==> config.mk <==
export PLATFORM = ihp-sg13g2
export DESIGN_NAME = apb_slave_ctrl
export DESIGN_NICKNAME = d
export VERILOG_FILES = /design/src/rtl/apb_slave_ctrl.sv
export SDC_FILE = /design/constraint.sdc
export NUM_CORES = 1
export LEC_CHECK = 0
export BUFFER_PORTS_ARGS = -buffer_cell sg13g2_buf_1
export CORE_UTILIZATION = 45
export DETAILED_ROUTE_END_ITERATION = 6
export PLACE_DENSITY = 0.82
export REMOVE_ABC_BUFFERS = 1
export SLEW_MARGIN = 20
export SYNTH_ARGS = -nofsm -noshare
export SYNTH_HDL_FRONTEND = slang
export SYNTH_SLANG_ARGS = --single-unit
==> constraint.sdc <==
create_clock -name sys_clk -period 1.4 [get_ports sys_clk]
set_clock_uncertainty 0.2 [all_clocks]
set_input_delay 0.14 -clock sys_clk [delete_from_list [all_inputs] [get_ports sys_clk]]
set_output_delay 0.14 -clock sys_clk [all_outputs]
set_load 0.005 [all_outputs]
==> src/rtl/apb_slave_ctrl.sv <==
// APB3 slave sequencer for the 64-bit timer register block: captures the setup
// phase, inserts WAIT_CYCLES wait states, and issues one-cycle wr_en/rd_en strobes.
module apb_slave_ctrl #(
  parameter int unsigned WAIT_CYCLES = 0,
  parameter logic [11:0] ADDR_MAX    = 12'h01C
) (
  input  logic        sys_clk,
  input  logic        sys_rst,
  input  logic        psel,
  input  logic        penable,
  input  logic        pwrite,
  input  logic [11:0] paddr,
  input  logic [31:0] pwdata,
  input  logic [3:0]  pstrb,
  output logic [31:0] prdata,
  output logic        pready,
  output logic        pslverr,
  output logic        wr_en,
  output logic        rd_en,
  output logic [11:0] addr,
  output logic [31:0] wdata,
  output logic [3:0]  strb,
  output logic        tim_pready,
  input  logic [31:0] reg_rdata,
  input  logic        reg_error,
  output logic        busy
);

  typedef enum logic [1:0] {S_IDLE, S_WAIT, S_ACCESS} state_e;

  localparam logic [3:0] WAIT_LOAD = (WAIT_CYCLES == 0) ? 4'd0 : 4'(WAIT_CYCLES - 1);

  state_e      state_q, state_d;
  logic [3:0]  cnt_q, cnt_d;
  logic [11:0] addr_q, addr_d;
  logic [31:0] wdata_q, wdata_d;
  logic [3:0]  strb_q, strb_d;
  logic        wr_q, wr_d;
  logic        ill_q, ill_d;

  logic setup, xfer;
  assign setup = psel & ~penable;
  assign xfer  = psel & penable;

  always_ff @(posedge sys_clk) begin
    if (sys_rst) begin
      state_q <= S_IDLE;
      cnt_q   <= '0;
      addr_q  <= '0;
      wdata_q <= '0;
      strb_q  <= '0;
      wr_q    <= 1'b0;
      ill_q   <= 1'b0;
    end else begin
      state_q <= state_d;
      cnt_q   <= cnt_d;
      addr_q  <= addr_d;
      wdata_q <= wdata_d;
      strb_q  <= strb_d;
      wr_q    <= wr_d;
      ill_q   <= ill_d;
    end
  end

  always_comb begin
    state_d = state_q;
    cnt_d   = cnt_q;
    addr_d  = addr_q;
    wdata_d = wdata_q;
    strb_d  = strb_q;
    wr_d    = wr_q;
    ill_d   = ill_q;
    pready  = 1'b0;
    wr_en   = 1'b0;
    rd_en   = 1'b0;
    prdata  = '0;
    pslverr = 1'b0;

    case (state_q)
      S_IDLE: begin
        // psel&penable with no prior setup is a protocol violation and is ignored
        if (setup) begin
          addr_d  = paddr;
          wdata_d = pwdata;
          strb_d  = pwrite ? pstrb : 4'h0;
          wr_d    = pwrite;
          ill_d   = (paddr[1:0] != 2'b00) | (paddr > ADDR_MAX);
          state_d = (WAIT_CYCLES == 0) ? S_ACCESS : S_WAIT;
          cnt_d   = WAIT_LOAD;
        end
      end
      S_WAIT: begin
        if (!xfer)            state_d = S_IDLE;
        else if (cnt_q == '0) state_d = S_ACCESS;
        else                  cnt_d   = cnt_q - 4'd1;
      end
      S_ACCESS: begin
        // Strobes are gated by xfer so an abort in ACCESS leaves the registers untouched
        pready  = xfer;
        wr_en   = xfer & wr_q & ~ill_q;
        rd_en   = xfer & ~wr_q & ~ill_q;
        prdata  = rd_en ? reg_rdata : 32'h0;
        pslverr = pready & (ill_q | (wr_en & reg_error));
        state_d = S_IDLE;
      end
      default: state_d = S_IDLE;
    endcase
  end

  assign tim_pready = pready;
  assign busy       = (state_q != S_IDLE);
  assign addr       = addr_q;
  assign wdata      = wdata_q;
  assign strb       = strb_q;

endmodule

# Yosys cells after proc, flatten, opt, wreduce, memory -nomap -nowiden
# Cells that the tools add are included.
[classes]
addsub = 1
magnitude_cmp = 1
n_eq_ne = 6
muxes = 15
bitwise = 13
reduce_logical = 8
[op_table]
columns = ["operator", "count"]
rows = [
  ["$mux 32", 2],
  ["$mux 4", 4],
  ["$gt 12x5->1 const B", 1],
  ["$and 1x1->1", 8],
  ["$pmux 4 s2", 1],
  ["$mux 2", 3],
  ["$ne 2x2->1 const B", 3],
  ["$reduce_bool 2->1", 3],
  ["$logic_not 4->1", 1],
  ["$mux 1", 4],
  ["$pmux 2 s2", 1],
  ["$reduce_and 2->1", 2],
  ["$reduce_and 4->1", 1],
  ["$sub 4x1->4 const B", 1],
  ["$ne 3x3->1 const B", 1],
  ["$not 1->1", 3],
  ["$eq 2x1->1 const B", 1],
  ["$eq 2x2->1 const B", 1],
  ["$logic_not 2->1", 1],
  ["$or 1x1->1", 2],
]
[word_totals]
register_bits = 56
in_bits = 86
out_inout_bits = 86
word_cells = 51

# Logic depth before layout (Yosys ltp)
# Gate-level depths: netlist of the first run.
[depth]
word_depth = 7
ltp_mapped = 5
mapped_depth_nobuf = 3

# Worst setup path after synthesis of the first run
# Ideal clock, no wire load.
[synth_timing]
path_kind = "input-to-output"
start = "in penable"
end = "out prdata[22]"
t_arrival_ps = 782
required_time_ps = 1060
path_slack_ps = 278
cell_stages = 5
n_path_buf = 2
cell_sequence = "buf_8 -> nand3_1 -> nor3_2 -> buf_8 -> and2_1"
[synth_via]
elab_chain_len = 5
[synth_rtl]
columns = ["element", "line", "rtl"]
rows = [
  ["start: declaration", "10", "input logic penable,"],
  ["$and 1x1->1", "43", "assign xfer = psel & penable;"],
  ["$and 1x1->1 (2 in series)", "101", "rd_en = xfer & ~wr_q & ~ill_q;"],
  ["$mux 32", "102", "prdata = rd_en ? reg_rdata : 32'h0;"],
  ["$mux 32", "79", "case (state_q)"],
  ["end: declaration", "15", "output logic [31:0] prdata,"],
]
# No other way between the ends.

# Worst setup path in the final report of the first run
[layout_timing]
start = "reg state_q[1]"
end = "out prdata[11]"
[layout_via]
elab_chain_len = 2
[layout_rtl]
columns = ["element", "line", "rtl"]
rows = [
  ["start: declaration", "33", "state_e state_q, state_d;"],
  ["start signal: assignment", "55", "state_q <= state_d;"],
  ["$eq 2x2->1", "79", ""],
  ["$mux 32", "79", ""],
]
# No other way between the ends.

==> results.cfg, run 1 <==
[synth]
yosysWarnings = 1
netlist_area_sq_um = 4600
postSynthAreaPerCell_sq_um = 16.4
yosysTopAreaCell = dfrbpq_1
syn_inst = 281
synth_area_leaders = dfrbpq_1, a21oi_1, o21ai_1
yosysSeqAreaShare_pct = 54.3
netlist.area_leader.share_pct = 54.3
yosysUniqueCellTypes = 21
ys_ff_latch = 51

[sta]
max_freq_mhz = 717
relSlewSlack_pct = 92.8
drv_slew = 0
layout_setup_ws_ps = 4.99
hold_viol = 0
tightest_slew_ps = 181
setup-tns-final_ps = 0
period_share_pct = 99.6
setup_viol = 0
period_minus_slack_ps = 1400
drv_fanout = 0
rsz0062_at_grt = true

[worst_setup_path]
r2r-start = state_q[1]
critical_path.max_fanout = 8
rr_worst_depth = 6
path_class = reg2out
end_kind = primary output
reg2reg_slack_ps = 100
crit_path_start = state_q[1]
critPathCapture = prdata[11]
worstSetupStartpointType = flip-flop
cp.arrival_ps = 1060
worstReg2RegEnd = wdata[5]
required_ps = 1060

[power_and_ir_drop]
p_clk_share_pct = 18.8
power.density_nw_per_um2 = 404
p_switching_w = 0.000529
power_frac_seq_pct = 68.6
p_leak_nw = 208
p_sw_share_pct = 17.6
ir_drop_v = 0.00676
combPwrFrac_pct = 12.6
intPower_w = 0.00248

[floorplan]
die_w_um = 136
die_y_um = 136
io_pins = 172
initial_core_util_pct = 46.5
placementRows = 26
die-area_sq_um = 18500
core_area_sq_um = 9910
nWellTaps = 0

[clock_network]
cts-buffers-inserted = 9
clkSinkCount = 51
clk_latency_ps = 230
path_clk_slew_ps = 50
cts_buffer_depth = 2
cts_root_buffer = buf_4
htreeDepth = 3
tritoncts = built

[layout]
fin_util_pct = 75.1
area_growth_pct = 61.7
nets = 672
drive_gt1_share_pct = 9.51
layout_common_cells = buf_1, dfrbpq_1, tiehi
diodes = 0
layout_commonest_cell = buf_1
fin_cells = 589
fill_cells = 439

[route]
viasPerCell = 5.22
drt-initial-drc-count = 261
num_vias = 3073
wl_metal3_um = 6820
wirelength_um = 15100
drc = 0
wire_per_inst_um = 25.6
firstDrtPassIters = 4
wl_metal4_um = 722
final_antenna_net_count = 0
wirelength_metal2_um = 7540

[run_status]
status = finished, final reports clean

[placed_design]
dp_slack_ps = 52.1
io_buffers = 171
dp_cells = 520
routabilityCongestion = 0.552
hpwl_um = 11100

[hold_path]
hold_path.class = in2reg

[global_route]
grt_overflow = 0
grt_pass1_wl_um = 21800
grt_use_total_pct = 10.7
grt_pass1_vias = 3147
antenna_found_initial = 0
grt_max_degree = 9

[run]
maxCapViolCount = 0
==> worst min path at each step <==
stage / to / depth (start not counted) / slack, ps / startpoint
2_1_floorplan: addr[0] / 1 / -7 / sys_rst
3_3_place_gp: wdata[29] / 2 / 90 / wdata[29]
3_5_place_dp: wdata[24] / 2 / 90 / wdata[24]
4_1_cts: ill_q / 4 / 80 / psel
5_1_grt: ill_q / 4 / 90 / psel
6_report: ill_q / 4 / 90 / psel
==> cells in the mapped netlist, drive strengths merged <==
library cell,instances
dfrbpq,51
a21oi,50
o21ai,49
nand3,46
buf,33
and2,32
nand4,4
inv,3
nor2,2
nor3,2
a221oi,1
and3,1
nand2,1
nand2b,1
nor2b,1
nor4,1
or2,1
or4,1
tiehi,1
==> per-stage QoR <==
| stage | total power [W] | cell area, sq um | hold slack, ps |
|---|---|---|---|
| after floorplan | 0.00218 | 4660 | -7.28 |
| after global placement | 0.00235 | 6310 | 90.2 |
| after detailed placement | 0.00237 | 6310 | 94.0 |
| after CTS | 0.00300 | 7330 | 82.9 |
| after global routing | 0.00311 | 7440 | 91.9 |
| final | 0.00301 | 7440 | 86.3 |
==> registers in the layout, indices dropped and copies added (netlist names) <==
signal and flops:
wdata 32, addr 12, strb 4, ill_q 1
state_q 1, wr_q 1
==> cells by family after synthesis <==
group / after synthesis / synth area share (%)
compound gates: 100 / 19.8
buf+inv: 36 / 6.98
flops: 51 / 54.3
other cells: 1 / 0.158
simple gates: 93 / 18.8
==> per-layer routing <==
metal	share of wire (%)	GRT usage, %
Metal2	50	27.2
Metal5	0	0
Metal4	4.8	0.407
Metal3	45	16.3
==> power by group through the flow <==
stage          Combinational (W)  Clock (W)  Sequential, W
2_1_floorplan          0.0000941          0        0.00209
3_3_place_gp            0.000268          0        0.00209
3_5_place_dp            0.000276          0        0.00209
4_1_cts                 0.000363   0.000575        0.00206
5_1_grt                 0.000418   0.000630        0.00206
6_report                0.000380   0.000565        0.00206
==> worst max-delay path: stages, from the launching register on <==
cell	delay, ps
dfrbpq_1	190
nand3_1	100
nor3_2	140
buf_2	140
buf_8	90
and2_1	90
buf_2	80
==> final cells by class <==
class                      count  area (sq um)  area share (%)
tie                           51           370            4.97
clock buffer                   9           131            1.75
sequential                    51          2500            33.6
multi-input combinational    193          1780            23.9
clock inverter                 5          27.2           0.366
timing repair buffer         277          2620            35.2
inverter                       3          18.1           0.244
==> repair_timing <==
item	4_1_cts	5_1_grt
gates cloned	0	0
hold buffers	50	0
pin swaps	1	25
setup endpoints to repair	16	32
setup buffers	5	2
hold endpoints to repair	50	0
resized for setup	3	40
No activity file was read; power rests on OpenSTA's default activity.
==> run 2: changes to the inputs <==
Settings changed: PLACE_DENSITY 0.82 to 0.87.
Clock period 1.4 ns to 1.6 ns, I/O delays scaled along.
==> run 2 against run 1 <==
Against the previous run: first-iteration DRC count down 28%; worst hold slack worse by 29 ps; largest power group unchanged; clock-buffer cell count unchanged; critical endpoint is now strb[2]; total power down 12%.
==> results.cfg, run 2 (synthesis gave the netlist of run 1 again) <==
[sta]
period_minus_slack_ps = 1530
drv_fanout = 0
layout_setup_ws_ps = 74.1
tightest_slew_ps = 196
fin_hold_ws_ps = 57.5
drv_slew = 0
max_freq_mhz = 655
setup_viol = 0
rsz0062_at_grt = true
relSlewSlack_pct = 92.2
period_share_pct = 95.4
hold_viol = 0

[floorplan]
io_pins = 172
nWellTaps = 0
core_area_sq_um = 9910
die-area_sq_um = 18500
die_w_um = 136
placementRows = 26
initial_core_util_pct = 46.5
die_y_um = 136

[worst_setup_path]
critical_path.max_fanout = 8
worstSetupStartpointType = flip-flop
critical-path-slowest-cell = dlygate4sd3_1
cp.arrival_ps = 1430
critPathBufInv = 2
path_class = reg2reg
reg2reg_slack_ps = 70
slowest_delay_ps = 430
worstReg2RegEnd = strb[2]
path_cells = nor2b_2, buf_1, nand4_1, dlygate4sd3_1, a21oi_1
r2r-start = state_q[1]
required_ps = 1510
cpLargestDelayFamily = buffers and inverters
end_kind = flip-flop
rr_worst_depth = 5

[route]
viasPerCell = 5.31
num_vias = 3133
wirelength_um = 14900
firstDrtPassIters = 4
wire_per_inst_um = 25.3
final_antenna_net_count = 0
drt-initial-drc-count = 187
drc = 0

[placed_design]
placed_cell_area_sq_um = 6310
io_buffers = 171
dp_cells = 520
routabilityCongestion = 0.565
dp_slack_ps = 41.7
hpwl_um = 10900

[global_route]
grt_max_degree = 9
grt_pass1_wl_um = 22400
grt_pass1_vias = 3213
antenna_found_initial = 0
grt_overflow = 0
grt_use_total_pct = 10.9

[clock_network]
clkSinkCount = 51
path_clk_slew_ps = 50
cts_root_buffer = buf_4
clk_latency_ps = 230
cts_buffer_depth = 2
tritoncts = built
cts-buffers-inserted = 9
htreeDepth = 3

[layout]
diodes = 0
layout_common_cells = buf_1, dlygate4sd3_1, dfrbpq_1, tiehi, a21oi_1
fin_cells = 590
nets = 673
final_area_sq_um = 7400
largest_register_ffs = 32
drive_gt1_share_pct = 4.24
area_growth_pct = 60.8
layout_commonest_cell = buf_1

[power_and_ir_drop]
ir_drop_v = 0.00426
p_leak_nw = 211
finalPower_w = 0.00264
power.density_nw_per_um2 = 357

[run_status]
status = finished, final reports clean

[hold_path]
hold_path.class = in2reg
min_from = psel
min_to = state_q[1]
worstHoldPathCells = 4

[run]
maxCapViolCount = 0
==> run 2: cell types whose count changed in the layout (fill, tap and decap cells not counted), moves of 4 or more <==
cell           change
buf_2             -30
buf_1             +28
dlygate4sd3_1      +6
buf_8              -4
==> run 2: report_power, final <==
group | total [W] | internal (W) | switching (W)
clock network | 0.000501 | 0.000217 | 0.000283
registers | 0.00180 | 0.00178 | 0.0000199
logic | 0.000338 | 0.000170 | 0.000169
total | 0.00264 | 0.00217 | 0.000472
==> run 2: timing repair <==
item / CTS / global route
setup endpoints to repair: 0 / 16
endpoints found under the hold margin: 50 / 0
setup buffers: 0 / 0
hold buffers: 56 / 0
resized for setup: 0 / 9
==> run 2: worst max-delay path by stage <==
stage                           from        end  slack [ps]  cells after the start
after floorplan           state_q[1]      ill_q        -240                      3
after global placement       penable  wdata[24]          90                      7
after detailed placement     penable    addr[8]          40                      7
after CTS                 state_q[1]   wdata[7]          10                      5
after global routing      state_q[1]  wdata[11]         -20                      6
final                     state_q[1]    strb[2]          70                      5
==> run 2: layout make-up <==
| cell class | instances | area, sq um |
|---|---|---|
| clock inverters | 5 | 27.2 |
| tie cells | 51 | 370 |
| flip-flops and latches | 51 | 2500 |
| clock buffers | 9 | 131 |
| inverters | 3 | 18.1 |
| fillers | 430 | 2500 |
| repair buffers | 278 | 2570 |
| multi-input cells | 193 | 1790 |
==> run 2: tightest hold or removal path, stage by stage <==
cell,delay (ps)
buf_1,80
nor2b_2,120
nand2_1,60
nor2_1,30
==> run 2: metal layers <==
layer   vias to the layer above  global-route usage [%]  wire (um)
Metal1                     1595                       -          -
Metal2                     1415                    27.5       7150
Metal3                      121                    17.3       7030
Metal4                        2                   0.178        766
Metal5                        -                       0          5
==> run 2: through the flow <==
stage	TNS, ps	utilization [%]
2_1_floorplan	-7790	-
3_3_place_gp	0	63.6
3_5_place_dp	0	63.6
4_1_cts	0	74.5
5_1_grt	-35.7	74.7
6_report	0	74.7
